--- src/rtl/regfile_sb_pkg.sv ---
// Shared constants and helpers for the scoreboarded register file.
package regfile_sb_pkg;

  localparam int unsigned DSIZE_DEF = 32;
  localparam int unsigned ASIZE_DEF = 5;
  localparam int unsigned NRD_DEF   = 2;
  localparam int unsigned PW_DEF    = 2;

  // Saturation value of a pending counter at the default width
  localparam int unsigned PEND_MAX = 2 ** PW_DEF - 1;

  // Pending-count update: add the issue, remove writeback and kill, floor at zero
  function automatic int unsigned cnt_update(input int unsigned cnt, input logic inc,
                                             input logic dec_w, input logic dec_k);
    int sum;
    sum = int'(cnt) + int'(inc) - int'(dec_w) - int'(dec_k);
    if (sum < 0) begin
      return 0;
    end
    return unsigned'(sum);
  endfunction

endpackage

--- src/rtl/regfile_sb_counter.sv ---
// Single pending-write counter for one architectural register.
module sb_counter
  import regfile_sb_pkg::*;
#(
  parameter int unsigned PW = PW_DEF
) (
  input  logic          clk_i,
  input  logic          rst_ni,
  input  logic          inc_i,
  input  logic          dec_w_i,
  input  logic          dec_k_i,
  output logic [PW-1:0] cnt_o,
  output logic          sat_o,
  output logic          underflow_o
);

  localparam logic [PW-1:0] PendMax = PW'(2 ** PW - 1);

  logic [PW-1:0] cnt_q, cnt_d;

  // Next count, clamped at zero
  always_comb begin
    cnt_d = PW'(cnt_update(32'(cnt_q), inc_i, dec_w_i, dec_k_i));
  end

  // Counter state
  always_ff @(posedge clk_i or negedge rst_ni) begin
    if (!rst_ni) begin
      cnt_q <= '0;
    end else begin
      cnt_q <= cnt_d;
    end
  end

  // Status flags: saturated, and a decrement that would go below zero
  always_comb begin
    sat_o       = (cnt_q == PendMax);
    underflow_o = (32'(cnt_q) + 32'(inc_i)) < (32'(dec_w_i) + 32'(dec_k_i));
  end

  assign cnt_o = cnt_q;

endmodule

--- src/rtl/regfile_sb.sv ---
// Register file with NRD read ports, write-first bypass and a per-register
// pending-write scoreboard for RAW hazard detection in ID.
// Optional checker: define REGFILE_SB_CHECK_EN to enable the sticky err flag.
module regfile_sb
  import regfile_sb_pkg::*;
#(
  parameter int unsigned DSIZE = DSIZE_DEF,
  parameter int unsigned ASIZE = ASIZE_DEF,
  parameter int unsigned NRD   = NRD_DEF,
  parameter int unsigned PW    = PW_DEF
) (
  input  logic                 clk,
  input  logic                 rst,
  input  logic [NRD*ASIZE-1:0] raddr,
  output logic [NRD*DSIZE-1:0] rdata,
  output logic [NRD-1:0]       hazard,
  input  logic                 wen,
  input  logic [ASIZE-1:0]     waddr,
  input  logic [DSIZE-1:0]     wdata,
  input  logic                 iss_valid,
  input  logic [ASIZE-1:0]     iss_waddr,
  output logic                 iss_ready,
  input  logic                 kill_valid,
  input  logic [ASIZE-1:0]     kill_waddr,
  output logic                 err
);

  localparam int unsigned NReg = 2 ** ASIZE;

  logic [DSIZE-1:0] regs_q [NReg];
  logic [PW-1:0]    cnt    [NReg];
  logic [NReg-1:0]  inc, dec_w, dec_k, sat, underflow;

  // Register storage; register 0 is never written
  always_ff @(posedge clk or negedge rst) begin
    if (!rst) begin
      for (int r = 0; r < NReg; r++) begin
        regs_q[r] <= '0;
      end
    end else if (wen && waddr != '0) begin
      regs_q[waddr] <= wdata;
    end
  end

  // One-hot writeback and kill decrements, register 0 excluded
  always_comb begin
    dec_w = '0;
    dec_k = '0;
    if (wen && waddr != '0) begin
      dec_w[waddr] = 1'b1;
    end
    if (kill_valid && kill_waddr != '0) begin
      dec_k[kill_waddr] = 1'b1;
    end
  end

  // Stall issue only on a saturated counter that is not draining this cycle
  always_comb begin
    iss_ready = 1'b1;
    if (iss_waddr != '0 && sat[iss_waddr] && !dec_w[iss_waddr] && !dec_k[iss_waddr]) begin
      iss_ready = 1'b0;
    end
  end

  // One-hot accepted-issue increment
  always_comb begin
    inc = '0;
    if (iss_valid && iss_ready && iss_waddr != '0) begin
      inc[iss_waddr] = 1'b1;
    end
  end

  assign cnt[0]       = '0;
  assign sat[0]       = 1'b0;
  assign underflow[0] = 1'b0;

  for (genvar r = 1; r < NReg; r++) begin : g_cnt
    sb_counter #(
      .PW (PW)
    ) u_cnt (
      .clk_i       (clk),
      .rst_ni      (rst),
      .inc_i       (inc[r]),
      .dec_w_i     (dec_w[r]),
      .dec_k_i     (dec_k[r]),
      .cnt_o       (cnt[r]),
      .sat_o       (sat[r]),
      .underflow_o (underflow[r])
    );
  end

  for (genvar i = 0; i < NRD; i++) begin : g_rd
    logic [ASIZE-1:0] ra;
    logic [DSIZE-1:0] rd;
    logic             hz;

    assign ra = raddr[i*ASIZE +: ASIZE];

    // Read mux with writeback bypass; hazard uses the pre-issue count less
    // any retirement landing this cycle
    always_comb begin
      rd = '0;
      hz = 1'b0;
      if (ra != '0) begin
        rd = (wen && waddr == ra) ? wdata : regs_q[ra];
        hz = 32'(cnt[ra]) > (32'(dec_w[ra]) + 32'(dec_k[ra]));
      end
    end

    assign rdata[i*DSIZE +: DSIZE] = rd;
    assign hazard[i]               = hz;
  end

`ifdef REGFILE_SB_CHECK_EN
  logic err_q;

  // Sticky error on counter underflow or an issue presented while stalled
  always_ff @(posedge clk or negedge rst) begin
    if (!rst) begin
      err_q <= 1'b0;
    end else if ((|underflow) || (iss_valid && !iss_ready)) begin
      err_q <= 1'b1;
    end
  end

  assign err = err_q;

`ifndef SYNTHESIS
  int unsigned sim_cycle;

  // Simulation-only report of the offending register and cycle
  always @(posedge clk or negedge rst) begin
    if (!rst) begin
      sim_cycle <= 0;
    end else begin
      sim_cycle <= sim_cycle + 1;
      for (int r = 1; r < NReg; r++) begin
        if (underflow[r]) begin
          $display("regfile_sb: pending underflow on r%0d at cycle %0d", r, sim_cycle);
        end
      end
      if (iss_valid && !iss_ready) begin
        $display("regfile_sb: issue to r%0d while stalled at cycle %0d", iss_waddr, sim_cycle);
      end
    end
  end
`endif
`else
  assign err = 1'b0;
`endif

endmodule

--- config.mk ---
export PLATFORM = ihp-sg13g2
export DESIGN_NAME = regfile_sb
export DESIGN_NICKNAME = d
export VERILOG_FILES = /design/src/rtl/regfile_sb_pkg.sv /design/src/rtl/regfile_sb_counter.sv /design/src/rtl/regfile_sb.sv
export SDC_FILE = /design/constraint.sdc
export NUM_CORES = 2
export LEC_CHECK = 0
export ABC_AREA = 0
export BUFFER_PORTS_ARGS = -buffer_cell sg13g2_buf_2
export CORE_MARGIN = 17
export CORE_UTILIZATION = 35
export DETAILED_ROUTE_END_ITERATION = 10
export GPL_TIMING_DRIVEN = 0
export HOLD_SLACK_MARGIN = 0.1
export PLACE_DENSITY = 0.57
export SLEW_MARGIN = 20
export SYNTH_ARGS = -nofsm -noshare
export SYNTH_HDL_FRONTEND = slang
export SYNTH_HIERARCHICAL = 1
export SYNTH_SLANG_ARGS = --single-unit
--- constraint.sdc ---
create_clock -name clk -period 3.8 [get_ports clk]
set_input_delay 0.38 -clock clk [delete_from_list [all_inputs] [get_ports clk]]
set_output_delay 0.38 -clock clk [all_outputs]
set_load 0.03 [all_outputs]
--- ihp-sg13g2_excerpts/config.mk ---
# From ihp-sg13g2/config.mk (excerpt)
# The design's config.mk overrides what is set with ?=.
export DONT_USE_CELLS += \
sg13g2_lgcp_1 \
sg13g2_sighold \
sg13g2_slgcp_1 \
sg13g2_dfrbp_2
export IO_PLACER_V ?= Metal2
export IO_PLACER_H ?= Metal3
export MIN_ROUTING_LAYER    ?= Metal2
export MAX_ROUTING_LAYER    ?= Metal5
--- ihp-sg13g2_excerpts/tech.lef ---
# From ihp-sg13g2/lef/sg13g2_tech.lef (excerpt)
LAYER Metal2
  TYPE ROUTING ;
  DIRECTION VERTICAL ;
  PITCH 0.48 ;
  WIDTH 0.20 ;
END Metal2
LAYER Metal3
  TYPE ROUTING ;
  DIRECTION HORIZONTAL ;
  PITCH 0.42 ;
  WIDTH 0.20 ;
END Metal3
LAYER Metal4
  TYPE ROUTING ;
  DIRECTION VERTICAL ;
  PITCH 0.48 ;
  WIDTH 0.20 ;
END Metal4
LAYER Metal5
  TYPE ROUTING ;
  DIRECTION HORIZONTAL ;
  PITCH 0.42 ;
  WIDTH 0.20 ;
END Metal5
# From ihp-sg13g2/lef/sg13g2_stdcell.lef (excerpt)
SITE CoreSite
  CLASS CORE ;
  SIZE 0.48 BY 3.78 ;
END CoreSite
--- ihp-sg13g2_excerpts/setRC.tcl ---
# From ihp-sg13g2/setRC.tcl (excerpt)
# Resistance in kohm and capacitance in pF, per um of wire. Final timing uses extracted values instead.
set_layer_rc -layer Metal2 -resistance 2.53519E-03 -capacitance 1.69121E-04
set_layer_rc -layer Metal3 -resistance 1.54329E-03 -capacitance 1.82832E-04
set_layer_rc -layer Metal4 -resistance 6.31424E-04 -capacitance 1.66454E-04
set_layer_rc -layer Metal5 -resistance 6.84051E-04 -capacitance 8.57431E-05
set_wire_rc -signal -resistance 2.07259E-03 -capacitance 1.73072E-04
set_wire_rc -clock -resistance 2.48603E-03 -capacitance 1.44812E-04
--- ihp-sg13g2_excerpts/cells.lib ---
/* Parts of the Liberty data used for synthesis and timing (excerpt, values as in the source).
   Cells: for some kinds of gate, the type with the most instances after synthesis. Some cells of
   the worst setup path after layout are included. Delay tables are given for some arcs of that
   path, cut to the rows and columns near its slews and loads. Where several tables fit an arc's
   edges, the slowest sets its delay; tables that set no delay on this path are left out. Further
   tables are examples, with their first few index points only. Other cells, attributes and tables
   are omitted. */
/* ihp-sg13g2/lib/sg13g2_stdcell_typ_1p20V_25C.lib */
library (sg13g2_stdcell_typ_1p20V_25C) {
  delay_model : table_lookup;
  capacitive_load_unit (1,pf);
  leakage_power_unit : "1pW";
  time_unit : "1ns";
  voltage_unit : "1V";
  nom_temperature : 25;
  nom_voltage : 1.2;
  operating_conditions (sg13g2_stdcell_typ_1p20V_25C) {
    process : 1;
    temperature : 25;
    voltage : 1.2;
  }
  power_lut_template (POWER_7x7ds1) {
    variable_1 : input_transition_time;
    variable_2 : total_output_net_capacitance;
  }
  lu_table_template (TIMING_DELAY_7x7ds1) {
    variable_1 : input_net_transition;
    variable_2 : total_output_net_capacitance;
  }
  power_lut_template (passive_POWER_7x1ds1) {
    variable_1 : input_transition_time;
  }
  cell (sg13g2_a22oi_1) {
    area : 10.8486;
    pin (Y) {
      direction : "output";
      function : "!((A1*A2)+(B1*B2))";
      timing () {
        related_pin : "A2";
        timing_sense : negative_unate;
        timing_type : combinational;
        when : "(A1 * B1)";
        cell_fall (TIMING_DELAY_7x7ds1) {
          index_1 ("0.0186, 0.0966");
          index_2 ("0.001, 0.0234");
          values ( \
            "0.0483823, 0.143352", \
            "0.0785711, 0.180684" \
          );
        }
      }
    }
    pin (A1) {
      direction : "input";
      capacitance : 0.00310361;
    }
    pin (A2) {
      direction : "input";
      capacitance : 0.00309569;
    }
    pin (B1) {
      direction : "input";
      capacitance : 0.00303787;
    }
    pin (B2) {
      direction : "input";
      capacitance : 0.00301539;
    }
  }
  cell (sg13g2_buf_4) {
    area : 14.5152;
    pin (X) {
      direction : "output";
      function : "A";
      timing () {
        related_pin : "A";
        timing_sense : positive_unate;
        timing_type : combinational;
        cell_rise (TIMING_DELAY_7x7ds1) {
          index_1 ("0.0186, 0.0966");
          index_2 ("0.001, 0.0936");
          values ( \
            "0.0708627, 0.146472", \
            "0.112562, 0.189354" \
          );
        }
      }
    }
    pin (A) {
      direction : "input";
      capacitance : 0.00370215;
    }
  }
  cell (sg13g2_dfrbpq_1) {
    area : 48.9888;
    cell_leakage_power : 510.516;
    pin (Q) {
      direction : "output";
      function : "IQ";
    }
    pin (CLK) {
      direction : "input";
      capacitance : 0.00276968;
      internal_power () {
        rise_power (passive_POWER_7x1ds1) {
          index_1 ("0.0186, 0.0966, 0.174");
          values ( \
            "0.0110468, 0.0106605, 0.0106869" \
          );
        }
      }
    }
    pin (D) {
      direction : "input";
      capacitance : 0.00141962;
    }
    pin (RESET_B) {
      direction : "input";
      capacitance : 0.00508666;
    }
    ff (IQ,IQN) {
      clear : "RESET_B'";
      clocked_on : "CLK";
      next_state : "D";
    }
  }
  cell (sg13g2_mux2_1) {
    area : 18.144;
    cell_leakage_power : 246.339;
    pin (X) {
      direction : "output";
      function : "(!S*A0)+(S*A1)";
      timing () {
        related_pin : "S";
        timing_sense : positive_unate;
        timing_type : combinational;
        when : "(!A0 * A1)";
        cell_rise (TIMING_DELAY_7x7ds1) {
          index_1 ("0.6408, 1.263, 2.5074");
          index_2 ("0.001, 0.0234");
          values ( \
            "0.219989, 0.299167", \
            "0.282658, 0.373902", \
            "0.36298, 0.472968" \
          );
        }
      }
      internal_power () {
        related_pin : "S";
        rise_power (POWER_7x7ds1) {
          index_1 ("0.0186, 0.0966");
          index_2 ("0.001, 0.0234, 0.039");
          values ( \
            "0.00907677, 0.00945737, 0.00948487", \
            "0.00898543, 0.00934673, 0.00940513" \
          );
        }
      }
    }
    pin (A0) {
      direction : "input";
      capacitance : 0.00278055;
    }
    pin (A1) {
      direction : "input";
      capacitance : 0.00288461;
    }
    pin (S) {
      direction : "input";
      capacitance : 0.00505031;
    }
  }
  cell (sg13g2_nand3_1) {
    area : 9.072;
    pin (Y) {
      direction : "output";
      function : "!(A*B*C)";
      timing () {
        related_pin : "C";
        timing_sense : negative_unate;
        timing_type : combinational;
        cell_rise (TIMING_DELAY_7x7ds1) {
          index_1 ("0.0966, 0.174");
          index_2 ("0.001, 0.0234, 0.039");
          values ( \
            "0.0617536, 0.139592, 0.184045", \
            "0.0792797, 0.175198, 0.224006" \
          );
        }
      }
    }
    pin (A) {
      direction : "input";
      capacitance : 0.00287977;
    }
    pin (B) {
      direction : "input";
      capacitance : 0.00300949;
    }
    pin (C) {
      direction : "input";
      capacitance : 0.00297917;
    }
  }
  cell (sg13g2_o21ai_1) {
    area : 9.072;
    cell_leakage_power : 126.64;
    pin (Y) {
      direction : "output";
      function : "!((A1+A2)*B1)";
      timing () {
        related_pin : "B1";
        timing_sense : negative_unate;
        timing_type : combinational;
        when : "(!A1 * A2)";
        cell_fall (TIMING_DELAY_7x7ds1) {
          index_1 ("0.0186, 0.0966, 0.174");
          index_2 ("0.001, 0.0234, 0.039");
          values ( \
            "0.0305325, 0.125421, 0.189685", \
            "0.0513187, 0.164905, 0.230136", \
            "0.0623565, 0.198658, 0.268314" \
          );
        }
      }
    }
    pin (A1) {
      direction : "input";
      capacitance : 0.00337155;
    }
    pin (A2) {
      direction : "input";
      capacitance : 0.0033406;
    }
    pin (B1) {
      direction : "input";
      capacitance : 0.00320963;
    }
  }
}
# ---- Use of the excerpt's cells after synthesis
# cell_type n area_um2
set synth_cell_usage {}
lappend synth_cell_usage {mux2_1 1267 22988.4}
lappend synth_cell_usage {dfrbpq_1 1054 51634.2}
lappend synth_cell_usage {o21ai_1 263 2385.9}
lappend synth_cell_usage {a22oi_1 169 1833.4}
lappend synth_cell_usage {nand3_1 101 916.3}
lappend synth_cell_usage {buf_4 98 1422.5}
lappend synth_cell_usage {{types not in the excerpt (32)} 1855 32214.7}
lappend synth_cell_usage {{all cells} 4807 113395.4}

# ---- Cell delays on the worst setup path of the routed design
# Loads are pin plus wire capacitance. Wire resistance can move a delay away from a plain table lookup.
dict set report layout_launch {
  kind {input to output}
  input_arrival_ns 0.3800
}
# cell_type arc edges wire_delay_in_ns input_transition_ns load_pF arc_delay_ns t_out_ns
set layout_arcs {}
lappend layout_arcs {buf_4 A->X rise->rise 0.0001 0.0001 0.0612 0.1078 0.4879}
lappend layout_arcs {buf_4 A->X rise->rise 0.0038 0.0757 0.0370 0.1306 0.6223}
lappend layout_arcs {buf_2 A->X rise->rise 0.0012 0.0534 0.0861 0.1960 0.8195}
lappend layout_arcs {buf_1 A->X rise->rise 0.0005 0.1810 0.1450 0.5047 1.3247}
lappend layout_arcs {buf_2 A->X rise->rise 0.0007 0.5882 0.0977 0.3431 1.6684}
lappend layout_arcs {buf_1 A->X rise->rise 0.0024 0.2072 0.1758 0.5948 2.2656}
lappend layout_arcs {mux2_1 S->X rise->rise 0.0116 0.7150 0.0106 0.2621 2.5392}
lappend layout_arcs {a22oi_1 A2->Y rise->fall 0.0002 0.0672 0.0042 0.0812 2.6206}
lappend layout_arcs {nand3_1 C->Y fall->rise 0.0000 0.1460 0.0045 0.0868 2.7074}
lappend layout_arcs {o21ai_1 B1->Y rise->fall 0.0000 0.0818 0.0337 0.1995 2.9070}
lappend layout_arcs {nor2_1 B->Y fall->rise 0.0016 0.2428 0.0303 0.3044 3.2129}
lappend layout_arcs {buf_2 A->X rise->rise 0.0011 0.2822 0.0330 0.1947 3.4087}
dict set report layout_path_end {
  arrival_ns 3.4092
  t_required_ns 3.4200
  path_slack_ns 0.0108
}

==> metrics.md <==
| Metric | Value |
|---|---|
| Outcome | finished, violations left |
| Violated checks | fanout limit |
| Crit start category | input pin |
| Syn Area/Cell | 24.0 um^2 |
| NetSw | 0.00775 W |
| Comb power frac | 16.0% |
| Critical Path RT | 3.42 ns |
| Most common cell after layout, fill and taps aside | mux2_1 |
| Cell Area, Placed | 117000 um^2 |
| RePlAce Congestion | 0.518 |
| Skew final | 0.00618 ns |
| Fin area | 126000 um^2 |
| Hold depth | 2 |
| H-tree Lvls | 5 |
| Core footprint | 319000 um^2 |
| Antenna violations before repair | 10 |
| Critical path peak fanout | 8 |
| Unrepaired setup endpoints after global routing | false |
| Final Max Tran Viols | 0 |
| Final HPWL DP | 345000 um |
| Final min period | 3.79 ns |
| Grt ovf | 0 |
| Sink Count | 1054 |
| Gate Count Post-Synth | 4683 |
| Placed Cells incl. Taps | 5366 |
| GRT Total Usage | 15.2% |
| Sw frac | 21.7% |
| Most frequent cells in the layout | 1267 x mux2_1, 1054 x dfrbpq_1, 811 x buf_1 |
| First-pass GRT wire length | 560000 um |
| Final hold slack | 0.229 ns |
| Die Ht | 601 um |
| DR iter-0 viols | 5562 |
| P_int | 0.0279 W |
| Worst slew pin tran | 0.996 ns |
| Post-Syn Area | 112000 um^2 |
| Max clock buf depth | 4 |
| DRC errors left | 0 |
| I/O Pins | 130 |
| Vias in the first global route | 47525 |
| Non-Filler Instances | 5557 |
| Pins over their fanout limit | 1 |
| CP endpoint kind | primary output |
| Worst R2R Path Depth | 14 |
| Tap cells | 0 |
| Worst-Skew Late Latency | 0.43 ns |
| WL final | 441000 um |
| WL/cell | 79.3 um |
| Clock transition at path regs | 0.02 ns |
| Die Width | 601 um |
| Initial DRT Pass Iterations | 7 |
| Slew Limit Headroom | 60.3% |
| Ys Warns | 34 |
| Flop pwr share | 53.3% |
| Row count | 149 |
| Vias | 49421 |
| Clock Power Share | 30.7% |
| Leakage | 13000 nW |
| Arrival time worst endpoint | 3.41 ns |
| VDD IR max | 6.25 mV |
| Postcts setup bufs | 0 |
| PwrDens | 283 nW/um^2 |
| Fin crit share | 99.7% |
| Final setup fails | 0 |
| Root buf cell | buf_16 |
| Power, Total | 0.0356 W |
| DR vias/cell | 8.89 |
| Largest net degree at the start of global routing | 17 |
| Die ar. | 361000 um^2 |
| Initial Util | 35.3% |
| Mapped Nets | 4745 |
| Max Clk Rate | 264 MHz |
| Total CTS buffers | 181 |
| Worst setup path category | input pin to primary output |
| CTS tree | built |
| Remaining antenna violation count after routing | 0 |
| Hold/Removal Path Class | input pin to flop |
| PortBufs | 75 |
| Final hold vios | 0 |
| Final net count | 5611 |
| Share of cells above drive strength 1 | 13.0% |
| Max Cap Viol | 0 |
| Layout area overhead | 12.1% |
[routing by layer]
metal / global-route usage (%) / vias to the layer above / wire length [um]
Metal3: 25.7 / 3471 / 204000
Metal1: - / 20727 / -
Metal5: 1.03 / - / 9790
Metal4: 3.18 / 333 / 46200
Metal2: 31.6 / 24890 / 181000
[final timing paths]
path	from	endpoint	slack (ns)
worst min register to register	regs_q[266]$_DFFE_PN0P_	regs_q[266]$_DFFE_PN0P_	0.33
worst min-delay path	wdata[11]	regs_q[939]$_DFFE_PN0P_	0.23
worst max register to register	g_cnt[28].u_cnt/cnt_o[1]$_DFF_PN0_	g_cnt[20].u_cnt/cnt_o[1]$_DFF_PN0_	1.50
worst max-delay path	raddr[2]	rdata[21]	0.01
max in group asynchronous	rst	regs_q[990]$_DFFE_PN0P_	1.37
min in group asynchronous	rst	regs_q[340]$_DFFE_PN0P_	0.89
[through the flow]
stage | utilization [%] | setup TNS (ns) | worst slack [ns]
finish | 39.5 | 0 | 0.0108
global route | 39.5 | 0 | 0.0159
CTS | 39.5 | 0 | 0.00655
detailed placement | 36.9 | -21.18 | -0.959
global placement | 35.5 | - | -11.07
floorplan | - | 0 | 1.82
[worst max-delay path, cell delays in order]
cell	delay, ns
buf_4	0.11
buf_4	0.13
buf_2	0.20
buf_1	0.50
buf_2	0.34
buf_1	0.59
mux2_1	0.26
a22oi_1	0.08
nand3_1	0.09
o21ai_1	0.20
nor2_1	0.30
buf_2	0.19
[power groups by stage]
stage / Combinational [W] / Clock (W) / Sequential (W)
finish: 0.00570 / 0.0109 / 0.0190
global route: 0.00593 / 0.0112 / 0.0191
detailed placement: 0.00555 / 0 / 0.0190
CTS: 0.00558 / 0.0108 / 0.0189
global placement: 0.00523 / 0 / 0.0199
floorplan: 0.00374 / 0 / 0.0186
[area by class of cell]
cell class              instances  area [um^2]
flip-flops and latches       1054        51600
clock buffers                 185         8390
repair buffers                683         5150
clock inverters                 1         7.26
multi-input cells            3021        54700
plain buffers                 549         5730
inverters                      58          316
fillers                     18584       193000
tie cells                       1         7.26
diodes                          5         27.2
[sequential cells by signal (all words and copies together) (netlist names)]
signal / count
regs_q: 992
g_cnt.u_cnt/cnt_o: 62
[repair_timing]
item / 4_1_cts / 5_1_grt
resized for setup: 24 / 9
setup endpoints to repair: 57 / 13
hold buffers: 0 / 0
endpoints found under the hold margin: 0 / 0
Note: power is estimated with default switching activity, not from simulation.
